$ cat config.mk
export PLATFORM = ihp-sg13g2
export DESIGN_NAME = tdm_demux_1to2
export DESIGN_NICKNAME = d
export VERILOG_FILES = /design/src/rtl/tdm_demux_1to2.sv
export SDC_FILE = /design/constraint.sdc
export NUM_CORES = 1
export LEC_CHECK = 0
export BUFFER_PORTS_ARGS = -buffer_cell sg13g2_buf_2
export CORE_MARGIN = 20
export CORE_UTILIZATION = 36
export CTS_BUF_LIST = sg13g2_buf_16
export DETAILED_ROUTE_END_ITERATION = 10
export PLACE_DENSITY = 0.59
export SLEW_MARGIN = 15
export SYNTH_ARGS = -nofsm -noshare
export SYNTH_HDL_FRONTEND = slang
export SYNTH_SLANG_ARGS = --single-unit
$ cat constraint.sdc
create_clock -name clk -period 1.3 [get_ports clk]
set_clock_uncertainty 0.2 [all_clocks]
set_input_delay 0.39 -clock clk [delete_from_list [all_inputs] [get_ports clk]]
set_output_delay 0.39 -clock clk [all_outputs]
set_load 0.01 [all_outputs]
$ cat src/rtl/tdm_demux_1to2.sv
// Two-channel demultiplexer: a tagged input stream is steered by in_sel into
// one of two independent DEPTH-entry FIFOs, each drained by its own valid/ready port.
module tdm_demux_1to2 #(
  parameter int WIDTH = 8,
  parameter int DEPTH = 4,
  parameter int CW    = 16
) (
  input  logic                       clk,
  input  logic                       rst_n,
  input  logic [WIDTH-1:0]           in_data,
  input  logic                       in_sel,
  input  logic                       in_valid,
  output logic                       in_ready,
  output logic [WIDTH-1:0]           out0_data,
  output logic                       out0_valid,
  input  logic                       out0_ready,
  output logic [WIDTH-1:0]           out1_data,
  output logic                       out1_valid,
  input  logic                       out1_ready,
  output logic [$clog2(DEPTH):0]     occ0,
  output logic [$clog2(DEPTH):0]     occ1,
  output logic [CW-1:0]              cnt0,
  output logic [CW-1:0]              cnt1
);

  localparam int AW = $clog2(DEPTH);
  localparam int PW = AW + 1;

  logic [PW-1:0]    wr_r  [2];
  logic [PW-1:0]    rd_r  [2];
  logic [WIDTH-1:0] mem_r [2][DEPTH];
  logic [CW-1:0]    cnt_r [2];

  logic [1:0] full_s;
  logic [1:0] empty_s;
  logic [1:0] push_s;
  logic [1:0] pop_s;
  logic [1:0] out_ready_s;

  // Wrap bits differ while the index bits match: writer is a full lap ahead.
  function automatic logic ptr_full(input logic [PW-1:0] wr, input logic [PW-1:0] rd);
    return (wr[PW-1] != rd[PW-1]) && (wr[AW-1:0] == rd[AW-1:0]);
  endfunction

  // Per-channel status flags derived only from registered pointers.
  always_comb begin
    full_s  = 2'b00;
    empty_s = 2'b00;
    for (int k = 0; k < 2; k++) begin
      full_s[k]  = ptr_full(wr_r[k], rd_r[k]);
      empty_s[k] = (wr_r[k] == rd_r[k]);
    end
  end

  assign out_ready_s = {out1_ready, out0_ready};
  assign in_ready    = in_sel ? ~full_s[1] : ~full_s[0];
  assign push_s[0]   = in_valid & in_ready & ~in_sel;
  assign push_s[1]   = in_valid & in_ready & in_sel;
  assign pop_s       = ~empty_s & out_ready_s;

  assign out0_valid = ~empty_s[0];
  assign out1_valid = ~empty_s[1];
  assign out0_data  = mem_r[0][rd_r[0][AW-1:0]];
  assign out1_data  = mem_r[1][rd_r[1][AW-1:0]];
  assign occ0       = wr_r[0] - rd_r[0];
  assign occ1       = wr_r[1] - rd_r[1];
  assign cnt0       = cnt_r[0];
  assign cnt1       = cnt_r[1];

  // FIFO storage, pointers and accept counters; reset clears storage so heads read zero.
  always_ff @(posedge clk or negedge rst_n) begin
    if (!rst_n) begin
      for (int k = 0; k < 2; k++) begin
        wr_r[k]  <= '0;
        rd_r[k]  <= '0;
        cnt_r[k] <= '0;
        for (int i = 0; i < DEPTH; i++) begin
          mem_r[k][i] <= '0;
        end
      end
    end else begin
      for (int k = 0; k < 2; k++) begin
        if (push_s[k]) begin
          mem_r[k][wr_r[k][AW-1:0]] <= in_data;
          wr_r[k]  <= wr_r[k] + PW'(1);
          cnt_r[k] <= cnt_r[k] + CW'(1);
        end else begin
          wr_r[k]  <= wr_r[k];
          cnt_r[k] <= cnt_r[k];
        end
        if (pop_s[k]) begin
          rd_r[k] <= rd_r[k] + PW'(1);
        end else begin
          rd_r[k] <= rd_r[k];
        end
      end
    end
  end

endmodule

==> run summary, run 1 <==
Placer Congestion - 0.492
fillcell total - 1355
pins over their fanout limit - 1
# rows - 41
CTS buffer count - 17
critical path, cell by cell - xnor2_1 -> nand3b_1 -> buf_8 -> mux2_1 -> buf_2
total power - 15.5 mW
crit path capture type - output port
Netlist cell types - 28
Net Sw Frac - 0.233
Worst Path Required - 0.71 ns
PwrDens - 1290 nW/um^2
worst vdd ir - 8.94 mV
WL Metal4 - 161 um
Max FO, Critical Path - 3
Hold Buf Count CTS - 0
count of pins over their slew limit - 0
Port Buf Inserts - 70
total gr overflow - 0
Longest Clk Path Bufs - 2
Post-DRT Antenna Nets - 0
syn_area_per_cell - 24.6 um^2
Max Fclk - 0.628 GHz
setup ws final - -0.293 ns
Residual DRC - 0
Cell Area, Placed - 10500 um^2
Slowest cell on crit path - dfrbpq_2
CP Launch Type - flop
# setup viols final - 127
Int Power - 11.9 mW
Logic pwr share - 0.374
area of the die - 40100 um^2
minimum clock period - 1.59 ns
register bit total from synthesis - 108
RSZ-0062 raised after global routing - true
outcome - finished, violations left
CTS root buf - buf_16
Flop pwr share - 0.445
initial antenna violation count - 0
Worst path max stage delay - 0.21 ns
commonest cells after routing, fill and taps aside - dfrbpq_1 (97), buf_2 (90), mux2_1 (65), buf_1 (59), xnor2_1 (47)
cell family with most CP delay - flip-flops
Initial DRT Pass Iterations - 4
slew margin rel. - 0.909
syn nets - 389
clock latency on the worst-skew pair - 0.22 ns
vias in the first global route - 3705
Gate Count Post-Synth - 375
Via density - 6.11
post-synthesis sequential area ratio - 0.573
Starting Density - 0.373
first-pass GRT wire length - 25800 um
GRT Resource Usage Total - 0.0568
Total Wirelength - 16800 um
WP buf/inv - 2
Final HPWL DP - 12400 um
Syn-to-layout area delta - 29.7%
Psw - 3.61 mW
largest net degree at the start of global routing - 17
die height - 200 um
Layout Nets - 562
CTS tree - done
Top Layer Used - Metal4
Tcrit/Tclk final - 1.23
Well Taps - 0
Initial DRC Count - 149
failing checks - max-fanout violations, negative setup slack
design area - 12000 um^2
I/O pin count - 71
Metal2 Wirelength - 9580 um
drt wl/cell - 30.5 um
Hold Violations, Final - 0
Hold Path Class - reg -> reg
Setup CP Type - reg -> out
clock share of power - 0.182
Metal3 wire len - 7050 um
Leakage - 903 nW
Post-Syn Area - 9240 um^2
max-cap viol count - 0
dpl ws - -0.220 ns
Core Area - 24800 um^2
H-tree depth - 4
layout cell share with drive strength beyond 1 - 0.329
via count - 3363
crit path DAT - 1.00 ns
post-route setup TNS - -21.68 ns
commonest non-fill, non-tap cell in the layout - dfrbpq_1
worst hold slack - 0.0634 ns
Yosys Warn Count - 1
clock slew seen by the registers of the worst setup and hold paths - 0.03 ns
clk sink count - 108
Slew @ Worst Pin - 0.229 ns
Die W - 200 um
# diodes - 0
[cell families after synthesis]
group | Yosys count | synth area share
buf+inv | 42 | 0.0499
mux | 81 | 0.194
flops | 108 | 0.573
xor+xnor | 55 | 0.0864
simple gates | 87 | 0.0954
compound gates | 2 | 0.00196
[worst paths after layout]
| kind | from | endpoint | slack (ns) | cells past startpoint |
|---|---|---|---|---|
| worst max-delay path | rd_r[0] | in_ready | -0.29 | 5 |
| worst min-delay path | cnt0[15] | cnt0[15] | 0.06 | 1 |
| worst max register to register | rd_r[0] | mem_r[22] | -0.29 | 10 |
| worst min register to register | cnt0[15] | cnt0[15] | 0.06 | 1 |
| max in group asynchronous | rst_n | mem_r[36] | 0.36 | 3 |
| min in group asynchronous | rst_n | mem_r[3] | 0.31 | 2 |
[per-stage QoR]
step / utilization / cells
floorplan: - / 375
global placement: 0.422 / 503
detailed placement: 0.422 / 503
CTS: 0.470 / 539
global route: 0.484 / 550
finish: 0.484 / 550
[synth_stat cells]
cell | n | area share
and3_1 | 1 | 0.0014
nor2_1 | 5 | 0.0039
mux2_1 | 65 | 0.13
xor2_1 | 8 | 0.013
buf_4 | 6 | 0.0094
nor4_1 | 3 | 0.0035
xnor2_1 | 47 | 0.074
nand2b_1 | 2 | 0.0020
nor4_2 | 2 | 0.0047
nand2_1 | 11 | 0.0086
a21oi_1 | 2 | 0.0020
and2_1 | 6 | 0.0059
or2_1 | 1 | 0.00098
nor3_2 | 1 | 0.0018
mux4_1 | 16 | 0.066
inv_2 | 1 | 0.00079
and4_1 | 6 | 0.0094
nand4_1 | 22 | 0.026
buf_8 | 4 | 0.010
nand3b_1 | 2 | 0.0027
buf_1 | 15 | 0.012
buf_2 | 10 | 0.0098
nor2b_1 | 1 | 0.00098
inv_1 | 5 | 0.0029
nor3_1 | 4 | 0.0039
buf_16 | 1 | 0.0049
dfrbpq_1 | 108 | 0.57
nand3_1 | 20 | 0.020
[state kept, by name, summed over array words and instances (netlist names)]
name	count
cnt0	16
cnt1	16
mem_r	64
rd_r	6
wr_r	6
[cell type report]
cell class | instances | area, um^2 | area share
sequential | 108 | 5310 | 0.443
multi-input combinational | 225 | 3570 | 0.298
timing repair buffer | 190 | 2240 | 0.187
clock buffer | 17 | 771 | 0.0644
inverter | 6 | 59.9 | 0.00500
clock inverter | 4 | 21.8 | 0.00182
[routing by layer]
metal	GRT usage	vias to the layer above
Metal1	-	1789
Metal2	0.145	1553
Metal3	0.0885	21
Metal4	0	0
Metal5	0	-
[power groups by stage]
| stage | Clock (mW) | Sequential [mW] | Combinational (mW) |
|---|---|---|---|
| 2_1_floorplan | 0 | 6.79 | 2.98 |
| 3_3_place_gp | 0 | 6.85 | 4.59 |
| 3_5_place_dp | 0 | 6.89 | 4.63 |
| 4_1_cts | 2.86 | 6.91 | 5.20 |
| 5_1_grt | 2.97 | 7.00 | 6.25 |
| 6_report | 2.82 | 6.89 | 5.79 |
[what timing repair did]
action / in CTS / in global routing
setup buffers: 21 / 20
gates resized for setup: 48 / 49
endpoints found under the setup margin: 78 / 129
pin swaps: 15 / 26
hold endpoints to repair: 0 / 0
Power figures use the tool's default switching activity.
==> run 2, diff against run 1 <==
Settings changed: PLACE_DENSITY 0.59 to unset.
==> run 2 against run 1 <==
The run still ends with max-fanout violations, negative setup slack unresolved. Non-clock buffer count is 4 lower. First-iteration DRC count down 6.0%. Sequential cell count is the same. Cell count shrank 0.73%. Wire length hardly changed. Final area grew 0.33%. Register-to-register slack better by 0.17 ns. Critical path depth unchanged. Count of clock-buffer cells in the layout did not move. Critical path type unchanged.
==> run summary, run 2 (synthesis gave the netlist of run 1 again) <==
minimum clock period - 1.50 ns (-0.0911 ns)
r2r startpoint - rd_r[3]
total gr overflow - 0 (unchanged)
Well Taps - 0 (unchanged)
pins over their fanout limit - 1 (unchanged)
Int Power - 11.8 mW (-0.95%)
Logic pwr share - 0.367 (-0.007)
Non-Filler Instances - 546 (-0.73%)
Layout Nets - 558 (-0.71%)
clock slew seen by the registers of the worst setup and hold paths - 0.03 ns (about the same)
Starting Density - 0.373 (unchanged)
# rows - 41 (unchanged)
R2R Path End - mem_r[38]
Initial DRC Count - 140 (-6.0%)
die height - 200 um (unchanged)
worst reg2reg setup slack - -0.12 ns (+0.17 ns)
I/O pin count - 71 (unchanged)
fillcell total - 1338 (-1.3%)
CP Launch Point - rd_r[0]
slew margin rel. - 0.908 (about the same)
worst vdd ir - 11.6 mV (+29%)
Placer Congestion - 0.499 (+1.3%)
commonest cells after routing, fill and taps aside - dfrbpq_1 (98), buf_2 (89), mux2_1 (65), buf_1 (57), xnor2_1 (47)
Slowest cell on crit path - dfrbpq_2
RSZ-0062 raised after global routing - true
critical path, cell by cell - xnor2_1 -> nand3b_1 -> buf_4 -> mux2_1 -> buf_2
Hold Path Class - reg -> reg
PwrDens - 1280 nW/um^2 (-1.1%)
Net Sw Frac - 0.234 (+0.00147)
Tcrit/Tclk final - 1.16 (-0.0701)
Leakage - 905 nW (+0.22%)
Min-Delay Endpoint - cnt0[15]
Cell Area, Placed - 10600 um^2 (+0.89%)
WL Metal4 - 115 um (-29%)
Psw - 3.60 mW (-0.13%)
clk sink count - 108 (unchanged)
Port Buf Inserts - 70 (unchanged)
Metal3 wire len - 7590 um (+7.6%)
Residual DRC - 0 (unchanged)
Worst path max stage delay - 0.20 ns (about the same)
Max FO, Critical Path - 2 (-1)
area of the die - 40100 um^2 (unchanged)
first-pass GRT wire length - 25500 um (-1.0%)
failing checks - max-fanout violations, negative setup slack
Total Wirelength - 16800 um (about the same)
Longest Clk Path Bufs - 2 (unchanged)
# diodes - 0 (unchanged)
drt wl/cell - 30.8 um (+0.82%)
Hold Violations, Final - 0 (unchanged)
Top Layer Used - Metal4
outcome - finished, violations left
cell family with most CP delay - flip-flops
Biggest register - mem_r
Setup CP Type - reg -> out
count of pins over their slew limit - 0 (unchanged)
via count - 3363 (unchanged)
max-cap viol count - 0 (unchanged)
dpl ws - -0.223 ns (-0.00300 ns)
GRT Resource Usage Total - 0.0566 (-0.000196)
CP Launch Type - flop
largest net degree at the start of global routing - 17 (unchanged)
Core Area - 24800 um^2 (unchanged)
Hold Startpoint - cnt0[15]
CTS tree - done
design area - 12000 um^2 (+0.33%)
Worst Path Required - 0.71 ns (about the same)
Slew @ Worst Pin - 0.231 ns (+0.00213 ns)
clock latency on the worst-skew pair - 0.22 ns (about the same)
WP buf/inv - 2 (unchanged)
# setup viols final - 110 (-13%)
clock share of power - 0.184 (+0.002)
Post-DRT Antenna Nets - 0 (unchanged)
post-route setup TNS - -9.03 ns (+12.65 ns)
dpl cells - 503 (unchanged)
vias in the first global route - 3683 (-0.59%)
crit path capture type - output port
Flop pwr share - 0.449 (+0.004)
Die W - 200 um (unchanged)
Final HPWL DP - 12500 um (+1.5%)
initial antenna violation count - 0 (unchanged)
Max Fclk - 0.666 GHz (+6.1%)
layout cell share with drive strength beyond 1 - 0.332 (+0.00241)
commonest non-fill, non-tap cell in the layout - dfrbpq_1
CTS root buf - buf_16
Initial DRT Pass Iterations - 4 (unchanged)
worst hold stages - 1 (unchanged)
number of flip-flops under the largest register name - 64 (unchanged)
CTS buffer count - 17 (unchanged)
Syn-to-layout area delta - 30.1%
H-tree depth - 4 (unchanged)
Via density - 6.16 (+0.73%)
crit path DAT - 0.91 ns (-0.09 ns)
R2R depth - 9 (-1)
setup ws final - -0.202 ns (+0.0911 ns)
Metal2 Wirelength - 9110 um (-4.9%)
==> run 2: repair_timing <==
item,CTS,global route
hold buffers,0,0
setup endpoints to repair,104,119
setup buffers,10,17
cloned,0,0
resized for setup,47,34
pin swaps,10,16
==> run 2: worst max-delay path by stage <==
stage	to	slack, ns	cells after the start
floorplan	in_ready	-0.12	7
global placement	cnt0[11]	-0.19	6
detailed placement	cnt0[11]	-0.22	6
CTS	out0_data[3]	-0.23	4
global route	in_ready	-0.28	5
finish	in_ready	-0.20	5
==> run 2: power groups by stage <==
stage | Sequential, mW | Combinational (mW) | Clock [mW]
after floorplan | 6.79 | 2.98 | 0
after global placement | 6.86 | 4.58 | 0
after detailed placement | 6.89 | 4.64 | 0
after CTS | 6.90 | 5.16 | 2.87
after global routing | 7.01 | 6.09 | 2.97
final | 6.90 | 5.65 | 2.83
==> run 2: cell type report <==
cell class                 instances  area [um^2]  share of cell area
clock buffer                      17          771              0.0642
clock inverter                     4         21.8             0.00181
inverter                           6         47.2             0.00393
multi-input combinational        225         3590               0.298
sequential                       108         5310               0.442
timing repair buffer             186         2280               0.190
==> run 2: metal layers <==
metal | vias up | global-route usage
Metal1 | 1775 | -
Metal2 | 1565 | 0.139
Metal3 | 23 | 0.0928
Metal4 | 0 | 0
Metal5 | - | 0
==> run 2: per-stage QoR <==
stage | hold WS, ns | power [mW] | util
floorplan | 0.0656 | 9.78 | -
global placement | 0.0671 | 11.4 | 0.426
detailed placement | 0.0687 | 11.5 | 0.426
CTS | 0.0796 | 14.9 | 0.472
global route | 0.0902 | 16.1 | 0.485
finish | 0.0737 | 15.4 | 0.485
==> run 3, diff against run 2 <==
Settings changed: CELL_PAD_IN_SITES_DETAIL_PLACEMENT set to 1, CELL_PAD_IN_SITES_GLOBAL_PLACEMENT set to 1, PLACE_DENSITY_LB_ADDON set to 0.1.
==> run 3 against run 2 <==
The flow still finishes with violations (max-fanout violations, negative setup slack). First-iteration DRC count down 26%. Non-clock buffer count up 4. Count of clock-buffer cells in the layout unchanged. Die area unchanged. Critical endpoint unchanged. Largest power group unchanged.
==> run summary, run 3 (synthesis gave the netlist of run 1 again) <==
fillcell total - 1529 (+14%)
Die W - 200 um (unchanged)
Biggest register - mem_r
Final HPWL DP - 12800 um (+1.9%)
Tcrit/Tclk final - 1.27 (+0.115)
Non-Filler Instances - 550 (+0.73%)
minimum clock period - 1.65 ns (+0.149 ns)
commonest non-fill, non-tap cell in the layout - dfrbpq_1
Starting Density - 0.373 (unchanged)
Net Sw Frac - 0.236 (+0.00154)
total gr overflow - 0 (unchanged)
Total Wirelength - 17500 um (+4.1%)
Post-DRT Antenna Nets - 0 (unchanged)
die height - 200 um (unchanged)
Residual DRC - 0 (unchanged)
Hold Violations, Final - 0 (unchanged)
Metal3 global-route usage - 0.0925 (-0.000261)
failing checks - max-fanout violations, negative setup slack
Max FO, Critical Path - 2 (unchanged)
clock share of power - 0.190 (+0.006)
Longest Clk Path Bufs - 2 (unchanged)
Leakage - 864 nW (-4.5%)
PwrDens - 1270 nW/um^2 (-0.72%)
Syn-to-layout area delta - 27.5%
Initial DRC Count - 104 (-26%)
Psw - 3.53 mW (-2.0%)
# diodes - 0 (unchanged)
via count - 3332 (-0.92%)
GRT Resource Usage Total - 0.0594 (+0.00275)
drt wl/cell - 31.8 um (+3.4%)
Port Buf Inserts - 70 (unchanged)
Hold Path Class - reg -> reg
Metal4 Use GR - 0 (unchanged)
largest net degree at the start of global routing - 17 (unchanged)
H-tree depth - 4 (unchanged)
clk sink count - 108 (unchanged)
# rows - 41 (unchanged)
setup ws final - -0.351 ns (-0.149 ns)
Logic pwr share - 0.351 (-0.016)
clock slew seen by the registers of the worst setup and hold paths - 0.03 ns (about the same)
Core Area - 24800 um^2 (unchanged)
first-pass GRT wire length - 26400 um (+3.6%)
number of flip-flops under the largest register name - 64 (unchanged)
CTS tree - done
# setup viols final - 91 (-17%)
Layout Nets - 562 (+0.72%)
Metal2 Use GR - 0.151 (+0.0128)
Slew @ Worst Pin - 0.232 ns (+0.000709 ns)
final core utilization - 0.476 (-0.00959)
Via density - 6.06 (-1.6%)
I/O pin count - 71 (unchanged)
Well Taps - 0 (unchanged)
Max Fclk - 0.606 GHz (-9.0%)
CP Launch Type - flop
worst vdd ir - 10.9 mV (-5.6%)
CTS root buf - buf_16
Worst Path Required - 0.71 ns (about the same)
Initial DRT Pass Iterations - 6 (+2)
post-route setup TNS - -9.74 ns (-0.714 ns)
initial antenna violation count - 0 (unchanged)
CTS buffer count - 17 (unchanged)
Setup CP Type - reg -> out
grt peak-use layer - Metal2
count of pins over their slew limit - 0 (unchanged)
crit path capture type - output port
Flop pwr share - 0.459 (+0.010)
area of the die - 40100 um^2 (unchanged)
worst hold stages - 1 (unchanged)
crit path DAT - 1.06 ns (+0.15 ns)
dpl cells - 505 (+0.40%)
R2R depth - 7 (-2)
commonest cells after routing, fill and taps aside - dfrbpq_1 (97), buf_2 (87), buf_1 (66), mux2_1 (65), xnor2_1 (47)
Placer Congestion - 0.492 (-1.3%)
outcome - finished, violations left
max-cap viol count - 0 (unchanged)
Int Power - 11.4 mW (-2.9%)
vias in the first global route - 3787 (+2.8%)
slew margin rel. - 0.908 (about the same)
RSZ-0062 raised after global routing - true
layout cell share with drive strength beyond 1 - 0.309 (-0.0224)
pins over their fanout limit - 1 (unchanged)
clock latency on the worst-skew pair - 0.22 ns (about the same)
## run 3: changes by cell type in the layout (fill, tap and decap cells not counted), sizes merged
| cell | change |
|---|---|
| buf | +4 |
## run 3: per-stage QoR
step                      worst slack [ns]  hold slack [ns]  total power, mW  area [um^2]
after floorplan                     -0.124           0.0656             9.78         9340
after global placement              -0.216           0.0666             11.4        10400
after detailed placement            -0.234           0.0710             11.4        10400
after CTS                           -0.304           0.0737             14.6        11500
after global routing                -0.421           0.0848             15.7        11800
final                               -0.351           0.0687             15.0        11800
## run 3: routing by layer
layer,share of wire,up-vias,routed length (um)
Metal5,0,-,0
Metal4,0.0030,0,53
Metal3,0.42,8,7330
Metal2,0.58,1535,10100
Metal1,-,1789,-
## run 3: worst paths after layout
| kind | startpoint | endpoint | slack, ns |
|---|---|---|---|
| max in group asynchronous | rst_n | cnt1[8] | 0.20 |
| min in group asynchronous | rst_n | mem_r[24] | 0.25 |
| worst min-delay path | cnt0[15] | cnt0[15] | 0.07 |
| worst min register to register | cnt0[15] | cnt0[15] | 0.07 |
| worst max register to register | wr_r[4] | mem_r[34] | -0.19 |
| worst max-delay path | wr_r[4] | in_ready | -0.35 |
## run 3: area by class of cell
type | count | area [um^2] | share of cell area
Clock buffer | 17 | 771 | 0.0655
Clock inverter | 4 | 21.8 | 0.00185
Inverter | 6 | 39.9 | 0.00339
Multi-Input combinational cell | 225 | 3560 | 0.302
Sequential cell | 108 | 5310 | 0.451
Timing Repair Buffer | 190 | 2080 | 0.177
## run 3: worst max-delay path: stages, from the launching register on
cell and delay, ns:
dfrbpq_2 0.20, xnor2_1 0.14, nand3b_1 0.18, buf_8 0.12, mux2_1 0.11, buf_2 0.09
## run 3: what timing repair did
item / 4_1_cts / 5_1_grt
endpoints found under the setup margin: 55 / 121
hold buffers: 0 / 0
pin swaps: 15 / 17
gates cloned: 0 / 0
gates resized for setup: 38 / 25
setup buffers: 7 / 19
## run 3: power groups by stage
stage	clock network, mW	registers, mW	logic, mW
floorplan	0	6.79	2.98
detailed placement	0	6.86	4.56
global route	3.00	6.98	5.71
finish	2.84	6.87	5.25
CTS	2.89	6.87	4.86
global placement	0	6.86	4.49
